[src/rtl/axi_lite_pkg.sv]
// Shared AXI4-Lite types: address/data/response widths, response codes and the
// single-beat command record used by local request ports.
package axi_lite_pkg;

    localparam int ADDR_W = 32;
    localparam int DATA_W = 32;
    localparam int STRB_W = DATA_W / 8;

    typedef logic [ADDR_W-1:0] addr_t;
    typedef logic [DATA_W-1:0] data_t;
    typedef logic [1:0]        resp_t;

    localparam resp_t RESP_OKAY   = 2'b00;
    localparam resp_t RESP_EXOKAY = 2'b01;
    localparam resp_t RESP_SLVERR = 2'b10;
    localparam resp_t RESP_DECERR = 2'b11;

    typedef struct packed {
        logic  write;
        addr_t addr;
        data_t wdata;
    } axi_lite_cmd_t;

    function automatic logic resp_is_err(input resp_t resp);
        return resp != RESP_OKAY;
    endfunction

endpackage

[src/rtl/axi_lite_if.sv]
// AXI4-Lite bus bundle (AR, R, AW, W, B) with master and slave views.
interface axi_lite_if;
    import axi_lite_pkg::*;

    addr_t               araddr;
    logic                arvalid;
    logic                arready;
    data_t               rdata;
    resp_t               rresp;
    logic                rvalid;
    logic                rready;
    addr_t               awaddr;
    logic                awvalid;
    logic                awready;
    data_t               wdata;
    logic [STRB_W-1:0]   wstrb;
    logic                wvalid;
    logic                wready;
    resp_t               bresp;
    logic                bvalid;
    logic                bready;

    modport master (
        output araddr, arvalid, rready, awaddr, awvalid, wdata, wstrb, wvalid, bready,
        input  arready, rdata, rresp, rvalid, awready, wready, bresp, bvalid
    );

    modport slave (
        input  araddr, arvalid, rready, awaddr, awvalid, wdata, wstrb, wvalid, bready,
        output arready, rdata, rresp, rvalid, awready, wready, bresp, bvalid
    );

endinterface

[src/rtl/axi_lite_master.sv]
// Single-outstanding AXI4-Lite initiator bridging a local cmd/rsp port to the bus.
// Define AXI_LITE_MASTER_PARALLEL_AW_W_EN to issue AW and W concurrently.
module axi_lite_master
    import axi_lite_pkg::*;
#(
    parameter int CNT_W = 16
) (
    input  logic              aclk,
    input  logic              areset,
    input  logic              cmd_valid,
    output logic              cmd_ready,
    input  logic              cmd_write,
    input  logic [ADDR_W-1:0] cmd_addr,
    input  logic [DATA_W-1:0] cmd_wdata,
    output logic              rsp_valid,
    input  logic              rsp_ready,
    output logic              rsp_write,
    output logic [DATA_W-1:0] rsp_rdata,
    output logic [1:0]        rsp_resp,
    output logic [CNT_W-1:0]  rd_cnt,
    output logic [CNT_W-1:0]  wr_cnt,
    output logic [CNT_W-1:0]  err_cnt,
    axi_lite_if.master        m_axi_lite
);

    typedef enum logic [2:0] {
        ST_IDLE,
        ST_RADDR,
        ST_RDATA,
`ifdef AXI_LITE_MASTER_PARALLEL_AW_W_EN
        ST_WADDRDATA,
`else
        ST_WADDR,
        ST_WDATA,
`endif
        ST_WRESP,
        ST_RSP
    } state_t;

    localparam int CNT_RD  = 0;
    localparam int CNT_WR  = 1;
    localparam int CNT_ERR = 2;
    localparam int N_CNT   = 3;

    state_t        state_reg;
    state_t        state_next;
    axi_lite_cmd_t cmd_reg;
    logic          rsp_write_reg;
    data_t         rsp_rdata_reg;
    resp_t         rsp_resp_reg;

    logic ar_valid;
    logic r_ready;
    logic aw_valid;
    logic w_valid;
    logic b_ready;
    logic ar_hs;
    logic aw_hs;
    logic w_hs;
    logic rd_done;
    logic wr_done;

    logic [N_CNT-1:0] cnt_inc;
    logic [CNT_W-1:0] cnt_reg [N_CNT];

`ifdef AXI_LITE_MASTER_PARALLEL_AW_W_EN
    logic aw_done_reg;
    logic w_done_reg;
`endif

    // Every handshake output is a decode of registered state only.
    always_comb begin
        cmd_ready = (state_reg == ST_IDLE);
        rsp_valid = (state_reg == ST_RSP);
        ar_valid  = (state_reg == ST_RADDR);
        r_ready   = (state_reg == ST_RDATA);
        b_ready   = (state_reg == ST_WRESP);
`ifdef AXI_LITE_MASTER_PARALLEL_AW_W_EN
        aw_valid  = (state_reg == ST_WADDRDATA) && !aw_done_reg;
        w_valid   = (state_reg == ST_WADDRDATA) && !w_done_reg;
`else
        aw_valid  = (state_reg == ST_WADDR);
        w_valid   = (state_reg == ST_WDATA);
`endif
    end

    assign ar_hs   = ar_valid && m_axi_lite.arready;
    assign aw_hs   = aw_valid && m_axi_lite.awready;
    assign w_hs    = w_valid && m_axi_lite.wready;
    assign rd_done = r_ready && m_axi_lite.rvalid;
    assign wr_done = b_ready && m_axi_lite.bvalid;

    // Payload buses read as zero whenever their valid is low.
    assign m_axi_lite.arvalid = ar_valid;
    assign m_axi_lite.araddr  = ar_valid ? cmd_reg.addr : '0;
    assign m_axi_lite.rready  = r_ready;
    assign m_axi_lite.awvalid = aw_valid;
    assign m_axi_lite.awaddr  = aw_valid ? cmd_reg.addr : '0;
    assign m_axi_lite.wvalid  = w_valid;
    assign m_axi_lite.wdata   = w_valid ? cmd_reg.wdata : '0;
    assign m_axi_lite.wstrb   = w_valid ? '1 : '0;
    assign m_axi_lite.bready  = b_ready;

    always_comb begin
        state_next = state_reg;
        case (state_reg)
            ST_IDLE: begin
                if (cmd_valid) begin
`ifdef AXI_LITE_MASTER_PARALLEL_AW_W_EN
                    state_next = cmd_write ? ST_WADDRDATA : ST_RADDR;
`else
                    state_next = cmd_write ? ST_WADDR : ST_RADDR;
`endif
                end
            end
            ST_RADDR: if (ar_hs) state_next = ST_RDATA;
            ST_RDATA: if (rd_done) state_next = ST_RSP;
`ifdef AXI_LITE_MASTER_PARALLEL_AW_W_EN
            ST_WADDRDATA: begin
                if ((aw_done_reg || aw_hs) && (w_done_reg || w_hs)) begin
                    state_next = ST_WRESP;
                end
            end
`else
            ST_WADDR: if (aw_hs) state_next = ST_WDATA;
            ST_WDATA: if (w_hs) state_next = ST_WRESP;
`endif
            ST_WRESP: if (wr_done) state_next = ST_RSP;
            ST_RSP:   if (rsp_ready) state_next = ST_IDLE;
            default:  state_next = ST_IDLE;
        endcase
    end

    always_ff @(posedge aclk) begin
        if (areset) begin
            state_reg     <= ST_IDLE;
            cmd_reg       <= '0;
            rsp_write_reg <= 1'b0;
            rsp_rdata_reg <= '0;
            rsp_resp_reg  <= RESP_OKAY;
        end else begin
            state_reg <= state_next;
            if (cmd_ready && cmd_valid) begin
                cmd_reg <= '{write: cmd_write, addr: cmd_addr, wdata: cmd_wdata};
            end
            if (rd_done) begin
                rsp_write_reg <= cmd_reg.write;
                rsp_rdata_reg <= m_axi_lite.rdata;
                rsp_resp_reg  <= m_axi_lite.rresp;
            end
            if (wr_done) begin
                rsp_write_reg <= cmd_reg.write;
                rsp_rdata_reg <= '0;
                rsp_resp_reg  <= m_axi_lite.bresp;
            end
        end
    end

`ifdef AXI_LITE_MASTER_PARALLEL_AW_W_EN
    // Each channel drops its valid after its own handshake; flags clear outside the merged state.
    always_ff @(posedge aclk) begin
        if (areset || state_reg != ST_WADDRDATA) begin
            aw_done_reg <= 1'b0;
            w_done_reg  <= 1'b0;
        end else begin
            if (aw_hs) aw_done_reg <= 1'b1;
            if (w_hs)  w_done_reg  <= 1'b1;
        end
    end
`endif

    assign cnt_inc[CNT_RD]  = rd_done;
    assign cnt_inc[CNT_WR]  = wr_done;
    assign cnt_inc[CNT_ERR] = (rd_done && resp_is_err(m_axi_lite.rresp))
                           || (wr_done && resp_is_err(m_axi_lite.bresp));

    // Statistics counters wrap freely.
    generate
        for (genvar gi = 0; gi < N_CNT; gi++) begin : g_cnt
            always_ff @(posedge aclk) begin
                if (areset) begin
                    cnt_reg[gi] <= '0;
                end else if (cnt_inc[gi]) begin
                    cnt_reg[gi] <= cnt_reg[gi] + CNT_W'(1);
                end
            end
        end
    endgenerate

    assign rd_cnt    = cnt_reg[CNT_RD];
    assign wr_cnt    = cnt_reg[CNT_WR];
    assign err_cnt   = cnt_reg[CNT_ERR];
    assign rsp_write = rsp_write_reg;
    assign rsp_rdata = rsp_rdata_reg;
    assign rsp_resp  = rsp_resp_reg;

endmodule
[src/flat_wrapper.sv]
// flat-port wrapper written by rule: the top's interface ports become plain ports
module axi_lite_master_flat import axi_lite_pkg::*;
#(
    parameter int CNT_W = 16
)
  (aclk, areset, cmd_valid, cmd_ready, cmd_write, cmd_addr, cmd_wdata, rsp_valid, rsp_ready, rsp_write, rsp_rdata, rsp_resp, rd_cnt, wr_cnt, err_cnt, m_axi_lite_araddr, m_axi_lite_arvalid, m_axi_lite_rready, m_axi_lite_awaddr, m_axi_lite_awvalid, m_axi_lite_wdata, m_axi_lite_wstrb, m_axi_lite_wvalid, m_axi_lite_bready, m_axi_lite_arready, m_axi_lite_rdata, m_axi_lite_rresp, m_axi_lite_rvalid, m_axi_lite_awready, m_axi_lite_wready, m_axi_lite_bresp, m_axi_lite_bvalid);
  axi_lite_if m_axi_lite_i ();
  input  logic aclk;
  input  logic areset;
  input  logic cmd_valid;
  output logic cmd_ready;
  input  logic cmd_write;
  input  logic [ADDR_W-1:0] cmd_addr;
  input  logic [DATA_W-1:0] cmd_wdata;
  output logic rsp_valid;
  input  logic rsp_ready;
  output logic rsp_write;
  output logic [DATA_W-1:0] rsp_rdata;
  output logic [1:0] rsp_resp;
  output logic [CNT_W-1:0] rd_cnt;
  output logic [CNT_W-1:0] wr_cnt;
  output logic [CNT_W-1:0] err_cnt;
  output wire logic [$bits(m_axi_lite_i.araddr)-1:0] m_axi_lite_araddr;
  output wire logic [$bits(m_axi_lite_i.arvalid)-1:0] m_axi_lite_arvalid;
  output wire logic [$bits(m_axi_lite_i.rready)-1:0] m_axi_lite_rready;
  output wire logic [$bits(m_axi_lite_i.awaddr)-1:0] m_axi_lite_awaddr;
  output wire logic [$bits(m_axi_lite_i.awvalid)-1:0] m_axi_lite_awvalid;
  output wire logic [$bits(m_axi_lite_i.wdata)-1:0] m_axi_lite_wdata;
  output wire logic [$bits(m_axi_lite_i.wstrb)-1:0] m_axi_lite_wstrb;
  output wire logic [$bits(m_axi_lite_i.wvalid)-1:0] m_axi_lite_wvalid;
  output wire logic [$bits(m_axi_lite_i.bready)-1:0] m_axi_lite_bready;
  input wire logic [$bits(m_axi_lite_i.arready)-1:0] m_axi_lite_arready;
  input wire logic [$bits(m_axi_lite_i.rdata)-1:0] m_axi_lite_rdata;
  input wire logic [$bits(m_axi_lite_i.rresp)-1:0] m_axi_lite_rresp;
  input wire logic [$bits(m_axi_lite_i.rvalid)-1:0] m_axi_lite_rvalid;
  input wire logic [$bits(m_axi_lite_i.awready)-1:0] m_axi_lite_awready;
  input wire logic [$bits(m_axi_lite_i.wready)-1:0] m_axi_lite_wready;
  input wire logic [$bits(m_axi_lite_i.bresp)-1:0] m_axi_lite_bresp;
  input wire logic [$bits(m_axi_lite_i.bvalid)-1:0] m_axi_lite_bvalid;
  assign m_axi_lite_araddr = m_axi_lite_i.araddr;
  assign m_axi_lite_arvalid = m_axi_lite_i.arvalid;
  assign m_axi_lite_rready = m_axi_lite_i.rready;
  assign m_axi_lite_awaddr = m_axi_lite_i.awaddr;
  assign m_axi_lite_awvalid = m_axi_lite_i.awvalid;
  assign m_axi_lite_wdata = m_axi_lite_i.wdata;
  assign m_axi_lite_wstrb = m_axi_lite_i.wstrb;
  assign m_axi_lite_wvalid = m_axi_lite_i.wvalid;
  assign m_axi_lite_bready = m_axi_lite_i.bready;
  assign m_axi_lite_i.arready = m_axi_lite_arready;
  assign m_axi_lite_i.rdata = m_axi_lite_rdata;
  assign m_axi_lite_i.rresp = m_axi_lite_rresp;
  assign m_axi_lite_i.rvalid = m_axi_lite_rvalid;
  assign m_axi_lite_i.awready = m_axi_lite_awready;
  assign m_axi_lite_i.wready = m_axi_lite_wready;
  assign m_axi_lite_i.bresp = m_axi_lite_bresp;
  assign m_axi_lite_i.bvalid = m_axi_lite_bvalid;
  axi_lite_master #(.CNT_W(CNT_W)) u_core (.aclk(aclk), .areset(areset), .cmd_valid(cmd_valid), .cmd_ready(cmd_ready), .cmd_write(cmd_write), .cmd_addr(cmd_addr), .cmd_wdata(cmd_wdata), .rsp_valid(rsp_valid), .rsp_ready(rsp_ready), .rsp_write(rsp_write), .rsp_rdata(rsp_rdata), .rsp_resp(rsp_resp), .rd_cnt(rd_cnt), .wr_cnt(wr_cnt), .err_cnt(err_cnt), .m_axi_lite(m_axi_lite_i));
endmodule
[config.mk]
export PLATFORM = ihp-sg13g2
export DESIGN_NAME = axi_lite_master_flat
export DESIGN_NICKNAME = d
export VERILOG_FILES = /design/src/rtl/axi_lite_pkg.sv /design/src/rtl/axi_lite_if.sv /design/src/rtl/axi_lite_master.sv /design/src/flat_wrapper.sv
export SDC_FILE = /design/constraint.sdc
export NUM_CORES = 1
export LEC_CHECK = 0
export BUFFER_PORTS_ARGS = -buffer_cell sg13g2_buf_2
export CAP_MARGIN = 5
export CORE_ASPECT_RATIO = 1.75
export CORE_MARGIN = 20
export CORE_UTILIZATION = 56
export DETAILED_ROUTE_END_ITERATION = 10
export PLACE_DENSITY = 0.85
export SETUP_SLACK_MARGIN = 0.05
export SYNTH_ARGS = -nofsm -noshare
export SYNTH_HDL_FRONTEND = slang
export SYNTH_SLANG_ARGS = --single-unit
export TNS_END_PERCENT = 1
[constraint.sdc]
create_clock -name aclk -period 2.95 [get_ports aclk]
set_clock_uncertainty 0.2 [all_clocks]
set_input_delay 0.4425 -clock aclk [delete_from_list [all_inputs] [get_ports aclk]]
set_output_delay 0.4425 -clock aclk [all_outputs]
set_load 0.02 [all_outputs]
======== Yosys cells after proc, flatten, opt, wreduce, memory -nomap -nowiden ========
Memory sizes are Yosys's and may differ from the RTL's.
Cells that the tools add are included.
storage, ports and cells
  flip-flop bits (word level) ............. 103
  memory bits (writable) .................. 48
  bits of input ports ..................... 110
  output and inout bits ................... 190
  logic and storage cells ................. 73
  memories ................................ 1
memory list
  memory          words  width  rd ports  clocked after memory_dff  wr ports  RTL line               RTL
  u_core.cnt_reg  3      16     3         0                         3         axi_lite_master.sv:64  logic [CNT_W-1:0] cnt_reg [N_CNT];
operators by class
  add/sub/neg operators ................... 3
  equal/unequal tests ..................... 13
  mux-type cells .......................... 31
  bitwise gates (word level) .............. 3
  reduce and logical (&&, ||, !) cells .... 15
operators with widths
  kind                   count
  $mux 32                3
  $add 16x1->16 const B  3
  $mux 16                3
  $mux 3                 7
  $pmux 3 s7             1
  $mux 1                 13
  $ne 2x2->1 const B     6
  $eq 3x3->1 const B     3
  $logic_and 1x1->1      8
  $reduce_and 7->1       1
  $eq 3x2->1 const B     2
  $mux 2                 3
  $reduce_bool 2->1      3
  $mux 4                 1
  $eq 3x1->1 const B     1
  $logic_not 3->1        1
  $or 1x1->1             3
  $ne 2x1->1 const B     1
  $reduce_or 2->1        1
  $logic_or 1x1->1       1

======== Longest topological paths before layout ========
Gate-level depths: netlist (run 1).
  depth after elaboration ................. 8
  mapped depth ............................ 8
  gate-level depth less buffers ........... 4

======== Worst setup path before layout (run 1) ========
No wires, ideal clock.
  kind .................................... register -> output
  from .................................... reg u_core.state_reg[2]
  to ...................................... out m_axi_lite_wdata[22]
  data arrival time ....................... 930 ps
  data required time ...................... 2308 ps
  setup slack ............................. 1377 ps
  stages on the path, launching flop included .. 7
  buffers on the path ..................... 3
  cells stage by stage .................... dfrbpq_1 -> buf_16 -> nor2b_2 -> and2_1 -> buf_1 -> buf_2 -> and2_1
between the ends
  word-level cells in the longest chain between the ends .. 2
ends and longest elaborated chain
  what                    RTL line                RTL
  start, declared         axi_lite_master.sv:45   state_t state_reg;
  start signal, assigned  axi_lite_master.sv:142  state_reg <= state_next;
  $eq 3x3->1              axi_lite_master.sv:83   w_valid = (state_reg == ST_WDATA);
  via m_axi_lite_wvalid   flat_wrapper.sv:30      output wire logic [$bits(m_axi_lite_i.wvalid)-1:0] m_axi_lite_wvalid;
  $mux 32                 axi_lite_master.sv:100  assign m_axi_lite.wdata = w_valid ? cmd_reg.wdata : '0;
  end, declared           flat_wrapper.sv:28      output wire logic [$bits(m_axi_lite_i.wdata)-1:0] m_axi_lite_wdata;
The timed path passes the listed nets, and every way through them passes these cells.

======== Worst setup path in the final report (run 1) ========
  from .................................... reg u_core.state_reg[2]
  to ...................................... out m_axi_lite_wdata[27]
between the ends
  word-level cells in the longest chain between the ends .. 2
ends and longest elaborated chain
  what        RTL line
  $eq 3x3->1  axi_lite_master.sv:83
  $mux 32     axi_lite_master.sv:100
Every way passes these cells.

==> flow_summary.toml, run 1 <==
[die]
taps = 0
start_util_pct = 57.5
rows = 55
die_w_um = 161
ios = 300
die-area_mm2 = 0.0408
die_y_um = 253
core-area_mm2 = 0.0251

[clock_tree]
clock-root-buffer = "buf_8"
clk_path_buf_depth = 3
cts-resized-gates = 0
ctsHoldBuffers = 0
htreeDepth = 5
cts_num_sinks = 151
clock_latency_ns = 0.37
cts.clk_slew.worst_paths_ns = 0.03
cts_setup_buffers = 0
cts_tree = "built"
cts_buffers = 49

[grt]
grt_overflow = 0
grt_first_pass_wirelength_um = 53800
antenna_found_initial = 0
top_usage_layer = "Metal2"
grt_max_degree = 17
use_metal3_pct = 18.6
grt_pass1_vias = 7543
grt_use_total_pct = 11.6
gr-usage-metal2_pct = 28.9
grt_use_metal4_pct = 0.0874

[worst_setup_path]
cpPeakStageDelay_ns = 0.22
critPathTopFamily = "buffers and inverters"
worst-path-max-fanout = 8
end_kind = "primary output"
crit_buf_inv = 4
startpoint_type = "register"
arrival_ns = 1.70
worst_path_most_repeated_cell = "buf_1"
cp_data_required_time_ns = 2.31
crit_type = "reg2out"
cp_cell_sequence = "buf_1 > nor2b_2 > and2_1 > buf_1 > buf_1 > and2_1 > buf_2"
slowest_stage = "dfrbpq_1"

[sta]
max_freq_mhz = 427
setup_viol = 0
min_period_ns = 2.34
fanout_violations = 1
report.final.slew_viol_count = 0
rsz0062_at_grt = "no"
fin_crit_sh_pct = 79.3
relSlewSlack_pct = 85.6
whs_ns = 0.0417
tightest_slew_ns = 0.360
hold_violations = 0
tns_ns = 0

[power]
vdd_drop_max_mv = 15.0
netSwitchingPower_w = 0.00153
p_clk_share_pct = 35.3
sw_frac_of_total_pct = 23.1
leakagePower_nw = 483
power.internal_w = 0.00510
pwr-share-seq_pct = 48.3
p_comb_share_pct = 16.4
pwr_density_cell_mw_per_mm2 = 339

[final_layout]
syn_to_final_growth_pct = 35.4
largest_reg_flops = 65
nets = 1523
drive_above_1_share_pct = 25.7
diodes = 0
final_core_util_pct = 77.9
postLayoutCellArea_mm2 = 0.0196

[placement]
gp_congestion = 0.636
portBuffers = 299
dp_hpwl_um = 28500
dpl_cell_area_mm2 = 0.0180

[outcome]
status = "complete, but fails checks"
violations = "max-fanout violations"

[route]
drc = 0
dr.pass1.iters = 4
ant_nets = 0
first_iter_violations = 375
vias = 7392
wl_per_cell_um = 25.1
vias_per_cell = 5.21
drt_wl_total_um = 35600

[synthesis]
ys_seq_elements = 151
synthTopCellsByArea = "dfrbpq_1, nand2_1, a21oi_1, and2_1, mux2_1"
yosysWarnings = 1
syn_area_mm2 = 0.0145
avgSynthCellArea_um2 = 16.0
yosys.area.top_type = "dfrbpq_1"
netlist_instances = 905
synthDistinctLibCells = 38
synthFlopType = "dfrbpq_1"
yosysTopAreaCellShare_pct = 51.1
yosysSeqAreaShare_pct = 51.1

[flow_run]
cap_violations = 0

[worst_hold_path]
hp-class = "in2reg"
==> worst reg2reg max path, stage by stage (launching register included) <==
cell and delay, ns:
dfrbpq_1 0.22, buf_1 0.17, nor3_2 0.15, and2_1 0.19
buf_1 0.21, buf_1 0.18, buf_1 0.20, nand2_1 0.10
a21oi_1 0.09
==> per-stage QoR <==
stage                     worst slack, ns  std cells  total power (W)
after floorplan                      1.38       1055          0.00401
after global routing                0.451       1420          0.00688
final                               0.609       1420          0.00663
after global placement              0.951       1359          0.00426
after CTS                           0.606       1417          0.00664
after detailed placement            0.907       1359          0.00429
==> layer usage <==
layer,share of wire [%],wire (µm)
Metal2,51,18300
Metal3,46,16500
Metal4,2.4,851
Metal5,0.0028,1
==> cell usage in the layout, fill, tap and decap left out, drive strengths merged, types with 19 or more instances in the layout <==
master,n
buf,430
and2,106
mux2,26
nand2,210
dfrbpq,151
tiehi,151
nor2,53
inv,26
nor2b,27
a21oi,125
nand4,19
==> path summary, 6_finish.rpt <==
kind | start | end | slack [ns] | depth (start not counted)
setup / recovery | u_core.state_reg[2]$_SDFFE_PP0P_ | m_axi_lite_wdata[27] | 0.61 | 7
hold / removal | m_axi_lite_rdata[24] | u_core.rsp_rdata[24]$_SDFFE_PP0P_ | 0.04 | 3
setup reg to reg | u_core.state_reg[1]$_SDFFE_PP0P_ | u_core.cmd_reg[45]$_SDFFE_PP0P_ | 1.09 | 8
hold reg to reg | u_core.rsp_rdata[21]$_SDFFE_PP0P_ | u_core.rsp_rdata[21]$_SDFFE_PP0P_ | 0.09 | 2
==> area by class of cell <==
cell class              count  area [µm²]
flip-flops and latches    151        7400
inverters                  17        92.5
multi-input cells         659        6080
fillers                  1075        5570
repair buffers            384        3360
clock inverters             9        49.0
tie cells                 151        1100
clock buffers              49        1500
==> cell families (layout without fill, tap and decap cells) <==
kind of cell	Yosys count	in the layout	synth area share [%]
buf+inv	94	459	6.74
mux	26	26	3.26
xor+xnor	14	14	1.41
flops	151	151	51.1
compound gates	141	141	9.30
simple gates	478	478	28.1
other cells	1	151	0.0502
==> power groups by stage <==
stage	registers, W	logic [W]	clock network [W]
after global routing	0.00322	0.00120	0.00245
final	0.00320	0.00109	0.00234
after CTS	0.00321	0.00108	0.00236
after global placement	0.00322	0.00104	0
after detailed placement	0.00323	0.00106	0
after floorplan	0.00322	0.000784	0
==> synthesized netlist by cell type, types with 12 or more instances <==
| master | count |
|---|---|
| buf_1 | 33 |
| mux2_1 | 26 |
| dfrbpq_1 | 151 |
| nand3_1 | 12 |
| and2_1 | 106 |
| nor2b_1 | 25 |
| nor2_1 | 52 |
| nand4_1 | 19 |
| buf_2 | 24 |
| a21oi_1 | 118 |
| inv_1 | 17 |
| nand2_1 | 209 |
No activity file was read; power rests on OpenSTA's default activity.
==> run 2: changes to the inputs <==
Settings changed: CORE_UTILIZATION 56 to 47, PLACE_DENSITY 0.85 to 0.76.
Clock period 2.95 ns to 1.9 ns, I/O delays scaled along.
==> run 2 against run 1 <==
Compared with the run above: the run still ends with max-fanout violations unresolved; clock power is 56% higher; total power rose by 61%; worst setup slack got worse by 0.50 ns; hold slack lost 0.0063 ns; critical path depth down 1; via count grew 14%; non-clock buffer count is 121 higher; sequential power increased by 56%; register-to-register slack worse by 0.82 ns; critical endpoint is now m_axi_lite_wdata[23]; clock-buffer cell count unchanged; global-route usage up 0.19 points.
==> flow_summary.toml, run 2 (synthesized netlist as in run 1, its figures left out) <==
[power]
netSwitchingPower_w = 0.00252
p_comb_share_pct = 19.0
pwr-share-seq_pct = 46.8
pwr_density_cell_mw_per_mm2 = 496
sw_frac_of_total_pct = 23.6
vdd_drop_max_mv = 26.4
power.internal_w = 0.00816
leakagePower_nw = 703
p_clk_share_pct = 34.2

[grt]
antenna_found_initial = 0
grt_use_total_pct = 11.8
grt_max_degree = 17
grt_overflow = 0
grt_pass1_vias = 8538
grt_first_pass_wirelength_um = 62700

[outcome]
status = "complete, but fails checks"
violations = "max-fanout violations"

[die]
taps = 0
die-area_mm2 = 0.0470
start_util_pct = 48.3
core-area_mm2 = 0.0299
rows = 60
die_w_um = 173
ios = 300
die_y_um = 272

[worst_setup_path]
setup.worst_path.end = "m_axi_lite_wdata[23]"
arrival_ns = 1.31
regToRegStartpoint = "u_core.state_reg[0]$_SDFFE_PP0P_"
worst-path-max-fanout = 7
r2r_slack_ns = 0.27
end_kind = "primary output"
r2r_end = "u_core.rsp_rdata[13]$_SDFFE_PP0P_"
crit_type = "reg2out"
critical_path.startpoint = "u_core.state_reg[2]$_SDFFE_PP0P_"
cp_data_required_time_ns = 1.41
r2r_cells = 7
startpoint_type = "register"

[placement]
dp_hpwl_um = 29100
dp.cells = 1372
gp_congestion = 0.609
portBuffers = 299

[final_layout]
mostFrequentLayoutCells = "buf_2, nand2_1, tiehi, dfrbpq_1, a21oi_1"
nets = 1644
final_core_util_pct = 71.9
largest_reg_flops = 65
final_cells = 1541
diodes = 0
drive_above_1_share_pct = 25.6
syn_to_final_growth_pct = 48.9
final_common_cell = "buf_2"

[clock_tree]
cts_tree = "built"
cts_num_sinks = 151
clk_path_buf_depth = 3
clock_latency_ns = 0.37
clock-root-buffer = "buf_8"
htreeDepth = 5
cts_buffers = 49
cts.clk_slew.worst_paths_ns = 0.02

[sta]
fin_crit_sh_pct = 94.4
setup_viol = 0
max_freq_mhz = 558
relSlewSlack_pct = 87.5
tns_ns = 0
whs_ns = 0.0353
tightest_slew_ns = 0.313
fanout_violations = 1
hold_violations = 0
report.final.slew_viol_count = 0
rsz0062_at_grt = "yes"
min_period_ns = 1.79

[route]
ant_nets = 0
dr.pass1.iters = 4
drc = 0
drt_wl_total_um = 41500
wl_per_cell_um = 27.0
vias = 8399
first_iter_violations = 518
vias_per_cell = 5.45

[worst_hold_path]
hp-class = "in2reg"

[flow_run]
cap_violations = 0
-- run 2: changes by cell type in the layout (fill, tap and decap cells not counted) --
cell / before / now
inv_2: 0 / 1
dlygate4sd3_1: 3 / 103
nor2_2: 1 / 2
buf_1: 82 / 81
and2_1: 106 / 103
and2_2: 0 / 3
buf_2: 299 / 311
inv_1: 26 / 25
dfrbpq_2: 0 / 3
buf_4: 0 / 3
buf_8: 33 / 40
nor2_1: 52 / 51
dfrbpq_1: 151 / 148
-- run 2: area by class of cell --
| type | count | area [µm²] |
|---|---|---|
| sequential | 151 | 7400 |
| clock buffer | 49 | 1500 |
| tie | 151 | 1100 |
| multi-input combinational | 659 | 6090 |
| timing repair buffer | 505 | 5300 |
| clock inverter | 9 | 49.0 |
| inverter | 17 | 94.3 |
| fill | 1327 | 8400 |
-- run 2: critical path, stage by stage, from the launching register on --
cell and delay [ns]:
dfrbpq_2 0.21, nor2b_2 0.12, and2_2 0.17, buf_8 0.11
buf_2 0.11, and2_1 0.11, buf_2 0.11
-- run 2: routing by layer --
metal | track usage (%) | wire [µm]
Metal5 | 0 | 0
Metal4 | 0.726 | 1960
Metal3 | 16.5 | 16700
Metal2 | 31.6 | 22900
-- run 2: stage by stage --
step | setup WS (ns) | power [W] | area (µm²)
3_3_place_gp | 0.268 | 0.00675 | 18200
5_1_grt | 0.0315 | 0.0111 | 21500
4_1_cts | 0.0422 | 0.0106 | 21400
6_report | 0.107 | 0.0107 | 21500
2_1_floorplan | 0.485 | 0.00622 | 15600
3_5_place_dp | 0.229 | 0.00679 | 18200
-- run 2: power by group through the flow --
stage / clock, W / sequential [W] / combinational, W
floorplan: 0 / 0.00500 / 0.00122
detailed placement: 0 / 0.00502 / 0.00177
global placement: 0 / 0.00501 / 0.00174
finish: 0.00365 / 0.00500 / 0.00203
CTS: 0.00368 / 0.00499 / 0.00193
global route: 0.00382 / 0.00503 / 0.00222
-- run 2: how the worst min path moves through the flow --
stage	from	end	slack [ns]	cells after the start
5_1_grt	m_axi_lite_rvalid	u_core.cnt_reg[0][8]$_SDFFCE_PN0P_	0.03	5
4_1_cts	m_axi_lite_rvalid	u_core.cnt_reg[0][8]$_SDFFCE_PN0P_	0.02	5
3_3_place_gp	u_core.rsp_rdata[4]$_SDFFE_PP0P_	u_core.rsp_rdata[4]$_SDFFE_PP0P_	0.08	2
6_report	m_axi_lite_rvalid	u_core.cnt_reg[0][8]$_SDFFCE_PN0P_	0.04	5
3_5_place_dp	u_core.rsp_rdata[27]$_SDFFE_PP0P_	u_core.rsp_rdata[27]$_SDFFE_PP0P_	0.09	2
2_1_floorplan	u_core.cmd_reg[0]$_SDFFE_PP0P_	u_core.cmd_reg[0]$_SDFFE_PP0P_	0.08	2
-- run 2: what timing repair did --
action,in CTS,in global routing
setup endpoints to repair,86,72
hold buffers,103,0
hold endpoints to repair,101,0
pin swaps,2,1
setup buffers,3,5
gates resized for setup,8,8
